[config.mk]
export PLATFORM = asap7
export DESIGN_NAME = kws_decision
export DESIGN_NICKNAME = d
export VERILOG_FILES = /design/src/rtl/kws_decision.sv
export SDC_FILE = /design/constraint.sdc
export NUM_CORES = 1
export LEC_CHECK = 0
export BUFFER_PORTS_ARGS = -buffer_cell BUFx3_ASAP7_75t_R
export CORE_MARGIN = 1.2
export CORE_UTILIZATION = 50
export CORNER = TC
export DETAILED_ROUTE_END_ITERATION = 12
export PLACE_DENSITY = 0.76
export SYNTH_ARGS = -nofsm -noshare
export SYNTH_HDL_FRONTEND = slang
export SYNTH_SLANG_ARGS = --single-unit
[constraint.sdc]
# times in ps, capacitances in fF
create_clock -name clk -period 1700 [get_ports clk]
set_input_delay 340 -clock clk [delete_from_list [all_inputs] [get_ports clk]]
set_output_delay 340 -clock clk [all_outputs]
set_load 2 [all_outputs]
[src/rtl/kws_decision.sv]
// Post-classifier decision stage for the keyword-spotting path. It smooths per-keyword
// hits over a sliding frame window, thresholds the winner and applies a refractory hold-off.
module kws_decision #(
  parameter int NUM_KEYWORDS = 10,
  parameter int WINDOW       = 8,
  parameter int HOLDOFF      = 16,
  parameter int IDX_W        = $clog2(NUM_KEYWORDS),
  parameter int CNT_W        = $clog2(WINDOW + 1)
) (
  input  logic                    clk,
  input  logic                    rst,
  input  logic                    enable,
  input  logic [NUM_KEYWORDS-1:0] kws_result,
  input  logic                    kws_valid,
  input  logic [CNT_W-1:0]        threshold,
  output logic                    det_valid,
  output logic [IDX_W-1:0]        det_index,
  output logic [CNT_W-1:0]        det_score,
  output logic                    holdoff_active
);

  localparam int HO_W = $clog2(HOLDOFF + 1);

  localparam logic [0:0] ST_ARMED   = 1'b0;
  localparam logic [0:0] ST_HOLDOFF = 1'b1;

  localparam logic [CNT_W-1:0] CNT_ZERO = {CNT_W{1'b0}};
  localparam logic [CNT_W-1:0] CNT_ONE  = CNT_W'(1);
  localparam logic [HO_W-1:0]  HO_ZERO  = {HO_W{1'b0}};
  localparam logic [HO_W-1:0]  HO_ONE   = HO_W'(1);
  localparam logic [HO_W-1:0]  HO_LOAD  = HO_W'(HOLDOFF);

  logic [WINDOW-1:0] hist_r     [NUM_KEYWORDS];
  logic [CNT_W-1:0]  cnt_r      [NUM_KEYWORDS];
  logic [WINDOW-1:0] hist_nxt_s [NUM_KEYWORDS];
  logic [CNT_W-1:0]  cnt_nxt_s  [NUM_KEYWORDS];

  logic [0:0]        state_r;
  logic [HO_W-1:0]   ho_cnt_r;
  logic              det_valid_r;
  logic [IDX_W-1:0]  det_index_r;
  logic [CNT_W-1:0]  det_score_r;
  logic              holdoff_r;

  logic [CNT_W-1:0]  best_cnt_s;
  logic [IDX_W-1:0]  best_idx_s;
  logic [CNT_W-1:0]  thr_eff_s;
  logic              hit_s;
  logic              clear_s;
  logic              fire_s;

  // Next history and incremental window count per keyword (current frame included).
  always_comb begin
    for (int k = 0; k < NUM_KEYWORDS; k++) begin
      hist_nxt_s[k] = {hist_r[k][WINDOW-2:0], kws_result[k]};
      cnt_nxt_s[k]  = cnt_r[k] + CNT_W'(kws_result[k]) - CNT_W'(hist_r[k][WINDOW-1]);
    end
  end

  // Winner search: strict greater-than keeps the lowest index on ties.
  always_comb begin
    best_cnt_s = cnt_nxt_s[0];
    best_idx_s = {IDX_W{1'b0}};
    for (int k = 1; k < NUM_KEYWORDS; k++) begin
      if (cnt_nxt_s[k] > best_cnt_s) begin
        best_cnt_s = cnt_nxt_s[k];
        best_idx_s = IDX_W'(k);
      end else begin
        best_cnt_s = best_cnt_s;
        best_idx_s = best_idx_s;
      end
    end
  end

  // Effective threshold (zero behaves as one) and detection qualification.
  always_comb begin
    if (threshold == CNT_ZERO) begin
      thr_eff_s = CNT_ONE;
    end else begin
      thr_eff_s = threshold;
    end
    hit_s   = (best_cnt_s >= thr_eff_s);
    clear_s = rst | ~enable;
    fire_s  = kws_valid & (state_r == ST_ARMED) & hit_s;
  end

  // Histories, counts, hold-off FSM and registered detection outputs.
  always_ff @(posedge clk) begin
    if (clear_s) begin
      for (int k = 0; k < NUM_KEYWORDS; k++) begin
        hist_r[k] <= {WINDOW{1'b0}};
        cnt_r[k]  <= CNT_ZERO;
      end
      state_r     <= ST_ARMED;
      ho_cnt_r    <= HO_ZERO;
      det_valid_r <= 1'b0;
      det_index_r <= {IDX_W{1'b0}};
      det_score_r <= CNT_ZERO;
      holdoff_r   <= 1'b0;
    end else begin
      det_valid_r <= fire_s;
      if (kws_valid) begin
        case (state_r)
          ST_ARMED: begin
            if (hit_s) begin
              // The detecting frame is consumed, not carried into the next window.
              for (int k = 0; k < NUM_KEYWORDS; k++) begin
                hist_r[k] <= {WINDOW{1'b0}};
                cnt_r[k]  <= CNT_ZERO;
              end
              det_index_r <= best_idx_s;
              det_score_r <= best_cnt_s;
              ho_cnt_r    <= HO_LOAD;
              state_r     <= ST_HOLDOFF;
              holdoff_r   <= 1'b1;
            end else begin
              for (int k = 0; k < NUM_KEYWORDS; k++) begin
                hist_r[k] <= hist_nxt_s[k];
                cnt_r[k]  <= cnt_nxt_s[k];
              end
            end
          end
          ST_HOLDOFF: begin
            for (int k = 0; k < NUM_KEYWORDS; k++) begin
              hist_r[k] <= hist_nxt_s[k];
              cnt_r[k]  <= cnt_nxt_s[k];
            end
            ho_cnt_r <= ho_cnt_r - HO_ONE;
            if (ho_cnt_r == HO_ONE) begin
              state_r   <= ST_ARMED;
              holdoff_r <= 1'b0;
            end else begin
              state_r   <= ST_HOLDOFF;
              holdoff_r <= 1'b1;
            end
          end
          default: begin
            state_r   <= ST_ARMED;
            ho_cnt_r  <= HO_ZERO;
            holdoff_r <= 1'b0;
          end
        endcase
      end
    end
  end

  assign det_valid      = det_valid_r;
  assign det_index      = det_index_r;
  assign det_score      = det_score_r;
  assign holdoff_active = holdoff_r;

endmodule

### After elaboration in Yosys (flattened, before gate mapping)

Memories as Yosys holds them, arrays and structs flattened.
Cells that the tools add are included.

| cells by class | value |
|---|---|
| $add $sub $neg | 21 |
| $lt $le $gt $ge | 10 |
| equality and inequality tests | 2 |
| muxes and demuxes | 101 |
| bitwise gates (word level) | 65 |
| reduce and logical (&&, ||, !) cells | 3 |

Operators with widths:

| kind | number |
|---|---|
| 2-to-1 mux 8 bit | 30 |
| 2-to-1 mux 4 bit | 48 |
| bitwise OR 1 bit | 61 |
| adder 4 x 1 -> 4 bit | 10 |
| subtractor 4 x 1 -> 4 bit | 10 |
| greater-than comparator 4 bit | 9 |
| 2-to-1 mux 1 bit | 19 |
| one-hot mux 5 bit (2 select lines) | 1 |
| == test 5 x 1 -> 1 bit, second input constant | 1 |
| 2-to-1 mux 5 bit | 1 |
| subtractor 5 x 1 -> 5 bit, second input constant | 1 |
| >= comparator 4 bit | 1 |
| zero test 4 bit | 1 |
| one-hot mux 1 bit (2 select lines) | 2 |
| AND reduction 3 bit | 1 |
| bitwise AND 1 bit | 2 |
| != test 2 bit, second input constant | 1 |
| inverter 1 bit | 2 |
| AND reduction 2 bit | 1 |

| word-level totals | value |
|---|---|
| bits in registers | 16 |
| bits in writable memories | 120 |
| memories | 2 |

Memory list:

| name | words | width | read ports | clocked after memory_dff | write ports | RTL line | source |
|---|---|---|---|---|---|---|---|
| hist_r | 10 | 8 | 10 | 0 | 10 | 33 | `logic [WINDOW-1:0] hist_r [NUM_KEYWORDS];` |
| cnt_r | 10 | 4 | 10 | 0 | 10 | 34 | `logic [CNT_W-1:0] cnt_r [NUM_KEYWORDS];` |

### Depth between registers and ports, before layout

Gate-level depths: netlist (run 1).
An unclocked memory read counts as a cell.

| depth | value |
|---|---|
| depth after elaboration | 30 |
| gate-level depth with buffers | 41 |
| mapped depth without buffers | 35 |

### Least setup slack after synthesis (run 1)

No wires, ideal clock.

| path | value |
|---|---|
| path type | input to register |
| start point | input kws_result[0] |
| end point | memory cnt_r[0][0] in the netlist's numbering |
| arrival time | 1,602.6 ps |
| data required time | 1,691.5 ps |
| slack | 88.9 ps |
| stages | 39 |
| path buffers | 5 |
| cells stage by stage | NAND2x1 -> FAx1 -> INVx1 -> AND2x2 -> AO31x2 -> MAJx2 -> MAJx2 -> BUFx6f -> OAI21x1 -> AOI22x1 -> OA31x2 -> AO32x1 -> AOI211x1 -> OA211x2 -> AO21x1 -> MAJx2 -> OA211x2 -> AO21x1 -> [3 not listed] -> NAND3x2 -> NAND2x2 -> AO221x1 -> AO21x1 -> AO32x1 -> AOI221x1 -> AOI21x1 -> OA211x2 -> OR5x1 -> OA211x2 -> AO21x1 -> AO221x1 -> AO221x1 -> BUFx3 -> NAND2x2 -> BUFx10 -> BUFx12f -> OAI22x1 |

RTL lines:

| element | RTL line | source |
|---|---|---|
| from (decl) | 13 | `input logic [NUM_KEYWORDS-1:0] kws_result,` |
| to (decl) | 34 |  |

==> results of run 1 <==
## registers in the layout, summed over array words and instances, names as in the netlist
| signal | flops |
|---|---|
| det_index | 4 |
| hist_r | 80 |
| cnt_r | 40 |
| det_score | 4 |
| det_valid | 1 |
| holdoff_active | 1 |
| ho_cnt_r | 5 |
| state_r | 1 |
## layer usage
metal	vias to the layer above	GRT usage
M6	0	0
M4	49	0.0175
M1	3150	-
M7	-	0
M2	4454	0.200
M5	0	0.0180
M3	439	0.150
## layout by cell type, fill, tap and decap left out, drive strengths merged
master	instances
DFFHQN	136
OAI22	107
INV	98
BUF	60
AO21	43
NAND2	43
XNOR2	39
AND2	38
AND3	34
OA21	33
OA211	29
NOR2	25
AO32	24
OAI21	18
XOR2	18
AOI21	17
OR3	16
AO211	15
FA	10
AO221	9
OR4	9
AND5	9
OR2	7
AOI211	7
AND4	6
CKINVDC	6
MAJ	5
AOI22	5
AOI221	4
NAND3	4
AO31	3
AO22	2
OR5	2
OA31	2
NOR3	2
OA22	1
OA221	1
## cell families after synthesis
kind of cell | after synthesis | share of synthesized area
fa+ha+maj | 15 | 0.0224
flops | 136 | 0.329
buf+inv | 126 | 0.0678
xor+xnor | 57 | 0.0761
compound gates | 320 | 0.352
simple gates | 195 | 0.152
## final cells by class
cell class / count / area (sq um)
Clock buffer: 19 / 4.01
Tap cell: 112 / 3.27
Timing Repair Buffer: 41 / 3.76
Inverter: 91 / 3.99
Multi-Input combinational cell: 587 / 72.6
Clock inverter: 13 / 2.71
Sequential cell: 136 / 39.7
Fill cell: 1096 / 104
## critical path, delay by kind of cell
kind                       cells  cell delay (ps)
and+or+nand+nor                6              191
buffers and inverters          3              107
AOI/OAI and AO/OA             23              864
adders and majority gates      4              173
## cells in the mapped netlist (all sizes together) (9+ instances only)
cell type  instances
AND2              38
AND3              34
AND5               9
AO21              43
AO211             15
AO221              9
AO32              24
AOI21             17
BUF               35
DFFHQN           136
FA                10
INV               91
NAND2             43
NOR2              25
OA21              33
OA211             29
OAI21             18
OAI22            107
OR3               16
OR4                9
XNOR2             39
XOR2              18
## per-stage QoR
step	setup slack (ps)	util	instances	hold slack [ps]	cell area, sq um
final	66.2	0.557	999	50.7	130
after global routing	29.4	0.557	999	51.3	130
after CTS	87.7	0.557	999	51.4	130
after detailed placement	18.8	0.528	967	53.3	123
after global placement	37.7	0.528	967	52.8	123
after floorplan	88.9	-	849	51.7	120
## path summary, 6_finish.rpt
kind / end / slack, ps / depth (start not counted)
worst min-delay path: hist_r[3][4]$_SDFFCE_PN0P_ / 51 / 1
worst max-delay path: hist_r[1][5]$_SDFFCE_PN0P_ / 66 / 36
worst max register to register: hist_r[1][5]$_SDFFCE_PN0P_ / 233 / 36
worst min register to register: hist_r[3][4]$_SDFFCE_PN0P_ / 51 / 1
==> impl_metrics.ini, run 1 <==
[sta]
setup-tns-final_ps = 0
finClkSkew_ps = 7.79
worstMarginPinSlew_ps = 229
hold_viol_final = 0
fmax_ghz = 0.612
finalSetupViolCount = 0
final.period_utilization = 0.961
finalCriticalPeriod_ps = 1634
grt_setup_unrepaired = no
slew_violations = 0
slew_headroom = 0.286

[synthesis]
syn_area_per_cell_sq_um = 0.142
yosysTopAreaCell = DFFHQNx1
yosys_warnings = 1
synth_top_area_share = 0.329
ys.flop_type = DFFHQNx1
synth-seq-area-share = 0.329
ys_types = 46
synth_area_leaders = DFFHQNx1, OAI22x1, XNOR2x2, INVx1, AO21x1
ys_seq_elements = 136
async_reset_ff_frac = 0
synth_cells = 849
syn_area_sq_um = 120
synth_nets = 877

[setup_path]
critPathLaunchType = primary input
critPathKind = in2reg
worstReg2RegStart = cnt_r[0][0]$_SDFFCE_PN0P_
critical_path_required_ps = 1770
arrival_ps = 1703
crit_path_end_kind = flip-flop
crit_start = kws_result[0]
slowest_delay_ps = 59
crit_slowest_cell = FAx1
critical_path.max_fanout = 28

[placed_design]
hpwlAfterDp_mm = 1.52
portBuffers = 27
gp_congestion = 0.575

[route]
wl_mm = 2.09
drcViolationCount = 0
drtAntennaViolNets = 0
m2_length_microns = 887
wl_m3_microns = 990
vias_per_cell = 8.10
top_layer_used = M5
drt_first_pass_iters = 4
vias = 8092
dr_wl_m4_microns = 164
drt_iter0_markers = 202
wl_per_cell_microns = 2.09

[clocking]
cts_resized = 0
post-cts-setup-buffers = 0
cts_tree = built
clockBufferDepth = 2
cts_inserted_buffers = 17
clk_latency_ps = 86
clkSinkCount = 136
hold_buffers = 0
clk_pin_slew_ps = 16
cts_root_buf = BUFx4
htree_levels = 4

[outcome]
outcome = finished clean

[cells_and_area]
drive_above_1_share = 0.303
final_nets = 902
diodes = 0
area_growth_syn_to_layout_pct = 7.96

[floorplan]
die_h_microns = 17.9
io_pins = 28
die_w_microns = 17.9
start_util = 0.516
num_rows = 56
dieArea_sq_um = 321
coreArea_sq_um = 234

[global_routing]
gr-total-overflow = 0
track_usage = 0.0792
grt_max_degree = 58
grt_pass1_vias = 7211
grt_first_pass_wirelength_mm = 3.45

[min_path]
holdCritPathClass = reg2reg
hold_path_startpoint = hist_r[3][3]$_SDFFCE_PN0P_

[flow_run]
maxCapViolations = 0
Power of run 1 is left out: the tool's default activity adds up to more than one toggle a clock period on the data nets, which glitch-free logic cannot reach.
==> inputs of run 2 (changes only) <==
- PLACE_DENSITY: 0.76 -> 0.78
- SETUP_SLACK_MARGIN: unset -> 15.0
- clock period: 1700 -> 1470 ps (I/O delays scaled with it)
==> impl_metrics.ini, run 2 (same netlist as run 1, synthesis figures left out) <==
[outcome]
outcome = finished clean

[floorplan]
dieArea_sq_um = 321
die_w_microns = 17.9
die_h_microns = 17.9
start_util = 0.516
num_rows = 56
io_pins = 28
coreArea_sq_um = 234

[sta]
worstMarginPinSlew_ps = 315
final.period_utilization = 0.974
slew_headroom = 0.0158
slew_violations = 0
fmax_ghz = 0.698
hold_ws_ps = 49.5
finalCriticalPeriod_ps = 1432
grt_setup_unrepaired = yes
finalSetupViolCount = 0
finClkSkew_ps = 8.33
hold_viol_final = 0

[cells_and_area]
drive_above_1_share = 0.389
diodes = 0
top_regs = hist_r x80, cnt_r x40, ho_cnt_r x5
largest_register_ff_count = 80
largest_register = hist_r
final_area_sq_um = 142
area_growth_syn_to_layout_pct = 18.1
final_nets = 1011
final_common_cell = DFFHQNx1
fill_cells = 1038
layout_common_cells = DFFHQNx1, BUFx3, OAI22x1, INVx1

[clocking]
clk_pin_slew_ps = 17
clockBufferDepth = 2
clk_latency_ps = 87
cts_inserted_buffers = 17
cts_tree = built
cts_root_buf = BUFx4
hold_buffers = 0
htree_levels = 4
clkSinkCount = 136

[placed_design]
portBuffers = 27
place_area_sq_um = 131
gp_congestion = 0.590
hpwlAfterDp_mm = 1.57

[route]
vias_per_cell = 7.68
drt_first_pass_iters = 4
drcViolationCount = 0
vias = 8514
drt_iter0_markers = 203
wl_per_cell_microns = 2.02
drtAntennaViolNets = 0
wl_mm = 2.24

[setup_path]
crit_slowest_cell = OR5x1
critical_path.max_fanout = 14
critPathLaunchType = primary input
critPathKind = in2reg
arrival_ps = 1499
critical_path_required_ps = 1537
slowest_delay_ps = 55
crit_path_end_kind = flip-flop

[flow_run]
maxCapViolations = 0

[global_routing]
grt_first_pass_wirelength_mm = 3.54
grt_max_degree = 104
grt_pass1_vias = 7580
gr-total-overflow = 0
track_usage = 0.0813

[min_path]
holdCritPathClass = reg2reg
-- run 2: changes by cell type in the layout (fill, tap and decap cells not counted), sizes merged --
cell,before,now
BUF,60,169
INV,98,97
MAJ,5,6
-- run 2: area by class of cell --
cell class,count,area (sq um),area share
inverter,91,4.01,0.0282
timing repair buffer,149,15.4,0.109
sequential,136,39.7,0.279
clock inverter,12,2.67,0.0188
tap,112,3.27,0.0230
clock buffer,20,4.21,0.0296
multi-input combinational,588,72.9,0.513
-- run 2: metrics by stage --
stage / instances / utilization / setup TNS, ps / setup WS [ps]
2_1_floorplan: 849 / - / -7691 / -68.0
3_3_place_gp: 1052 / 0.563 / -2769 / -32.2
3_5_place_dp: 1052 / 0.563 / -4488 / -46.0
4_1_cts: 1084 / 0.592 / 0 / 27.2
5_1_grt: 1108 / 0.609 / 0 / 8.21
6_report: 1108 / 0.609 / 0 / 38.2
-- run 2: final timing paths --
| check | endpoint | from | depth (start not counted) | slack, ps |
|---|---|---|---|---|
| max | cnt_r[6][2]$_SDFFCE_PN0P_ | kws_result[1] | 41 | 38 |
| min | hist_r[3][7]$_SDFFCE_PN0P_ | hist_r[3][6]$_SDFFCE_PN0P_ | 1 | 49 |
| max reg2reg | cnt_r[6][2]$_SDFFCE_PN0P_ | cnt_r[0][0]$_SDFFCE_PN0P_ | 40 | 153 |
| min reg2reg | hist_r[3][7]$_SDFFCE_PN0P_ | hist_r[3][6]$_SDFFCE_PN0P_ | 1 | 49 |
-- run 2: worst max-delay path: cells and delay by family --
| family | cells | cell delay (ps) |
|---|---|---|
| adder cells (fa/ha/maj) | 3 | 114 |
| buffers and inverters | 8 | 192 |
| AO/OA/AOI/OAI | 22 | 655 |
| AND/OR/NAND/NOR | 8 | 231 |
-- run 2: repair_timing --
item / 4_1_cts / 5_1_grt
endpoints found under the setup margin: 0 / 104
setup buffers: 0 / 18
resized for setup: 0 / 23
-- run 2: routing by layer --
layer | up-vias | global-route usage | wire length (microns)
M7 | - | 0 | 0
M6 | 0 | 0 | 0
M5 | 0 | 0.0190 | 44
M4 | 41 | 0.0214 | 192
M3 | 412 | 0.151 | 1080
M2 | 4690 | 0.206 | 927
M1 | 3371 | - | -
Power of run 2 is left out for the same reason.
==> inputs of run 3 (changes only) <==
- CORE_UTILIZATION: 50 -> 25
- PLACE_DENSITY: 0.78 -> 0.5
==> impl_metrics.ini, run 3 (same netlist as run 1, synthesis figures left out) <==
[setup_path]
cp_common_cell = BUFx3
critPathKind = in2reg
crit_slowest_cell = OR5x1
r2r_cells = 39
slowest_delay_ps = 49
crit_path_end_kind = flip-flop
critical_path_required_ps = 1531
arrival_ps = 1490
critPathLaunchType = primary input
critical_path.max_fanout = 11

[floorplan]
io_pins = 28
start_util = 0.255
coreArea_sq_um = 472
dieArea_sq_um = 593
die_w_microns = 24.3
die_h_microns = 24.3
num_rows = 80

[clocking]
htree_levels = 4
clockBufferDepth = 2
hold_buffers = 0
clkSinkCount = 136
clk_latency_ps = 81
cts_root_buf = BUFx8
clk_pin_slew_ps = 12
cts_tree = built
cts_inserted_buffers = 17

[cells_and_area]
instances_no_fill = 1163
largest_register_ff_count = 80
diodes = 0
largest_register = hist_r
drive_above_1_share = 0.393
final_nets = 1018
final_area_sq_um = 144
layout_common_cells = BUFx3, DFFHQNx1, OAI22x1, INVx1, AO21x1
area_growth_syn_to_layout_pct = 19.5
final_common_cell = BUFx3
top_regs = hist_r x80, cnt_r x40, ho_cnt_r x5

[placed_design]
gp_congestion = 0.537
place_area_sq_um = 134
placed_cells = 1112
hpwlAfterDp_mm = 1.79
portBuffers = 27

[global_routing]
grt_max_degree = 87
gr-total-overflow = 0
track_usage = 0.0488
grt-busiest-layer = M2
grt_first_pass_wirelength_mm = 3.77
grt_pass1_vias = 7548
grt_use_m2 = 0.112
use_m3 = 0.0996
grtUsagem4 = 0.0122

[route]
wl_per_cell_microns = 2.06
vias_per_cell = 7.12
vias = 8278
drcViolationCount = 0
drt_iter0_markers = 198
drt_first_pass_iters = 4
drtAntennaViolNets = 0
wl_mm = 2.40

[sta]
hold_viol_final = 0
final.period_utilization = 0.972
slew_violations = 0
grt_setup_unrepaired = yes
fmax_ghz = 0.700
finalCriticalPeriod_ps = 1429
finClkSkew_ps = 8.96
slew_headroom = 0.277
setup-tns-final_ps = 0
worstMarginPinSlew_ps = 231
finalSetupViolCount = 0

[flow_run]
maxCapViolations = 0

[min_path]
hold_depth = 1
holdCritPathClass = reg2reg

[outcome]
outcome = finished clean
run 3: timing repair:
item	4_1_cts	5_1_grt
endpoints found under the hold margin	0	0
endpoints found under the setup margin	0	122
setup buffers	0	14
resized for setup	0	31
run 3: critical path, delay by kind of cell:
kind / cells / cell delay (ps)
and+or+nand+nor: 8 / 203
adders and majority gates: 3 / 103
AOI/OAI and AO/OA: 22 / 664
buffers and inverters: 8 / 209
run 3: final timing paths:
check,slack [ps],start,to
max,41,kws_result[1],hist_r[1][0]$_SDFFCE_PN0P_
min,50,hist_r[5][3]$_SDFFCE_PN0P_,hist_r[5][4]$_SDFFCE_PN0P_
max reg2reg,158,cnt_r[0][0]$_SDFFCE_PN0P_,hist_r[1][0]$_SDFFCE_PN0P_
min reg2reg,50,hist_r[5][3]$_SDFFCE_PN0P_,hist_r[5][4]$_SDFFCE_PN0P_
run 3: layer usage:
layer,share of wire,wire length (microns)
M2,0.43,1030
M3,0.51,1220
M4,0.043,103
M5,0.016,38
M6,0,0
M7,0,0
run 3: per-stage QoR:
step | util | setup slack, ps | hold slack [ps]
after CTS | 0.298 | 22.4 | 48.9
after global placement | 0.283 | -42.6 | 52.4
after global routing | 0.304 | 11.0 | 51.2
after floorplan | - | -68.0 | 50.7
after detailed placement | 0.283 | -44.9 | 52.7
final | 0.304 | 41.4 | 50.3
run 3: final cells by class:
class | count | area [sq um]
tap | 160 | 4.67
timing repair buffer | 156 | 15.5
clock buffer | 24 | 6.40
inverter | 91 | 4.02
sequential | 136 | 39.7
fill | 2066 | 329
clock inverter | 8 | 0.714
multi-input combinational | 588 | 72.9
Power of run 3 is left out for the same reason.
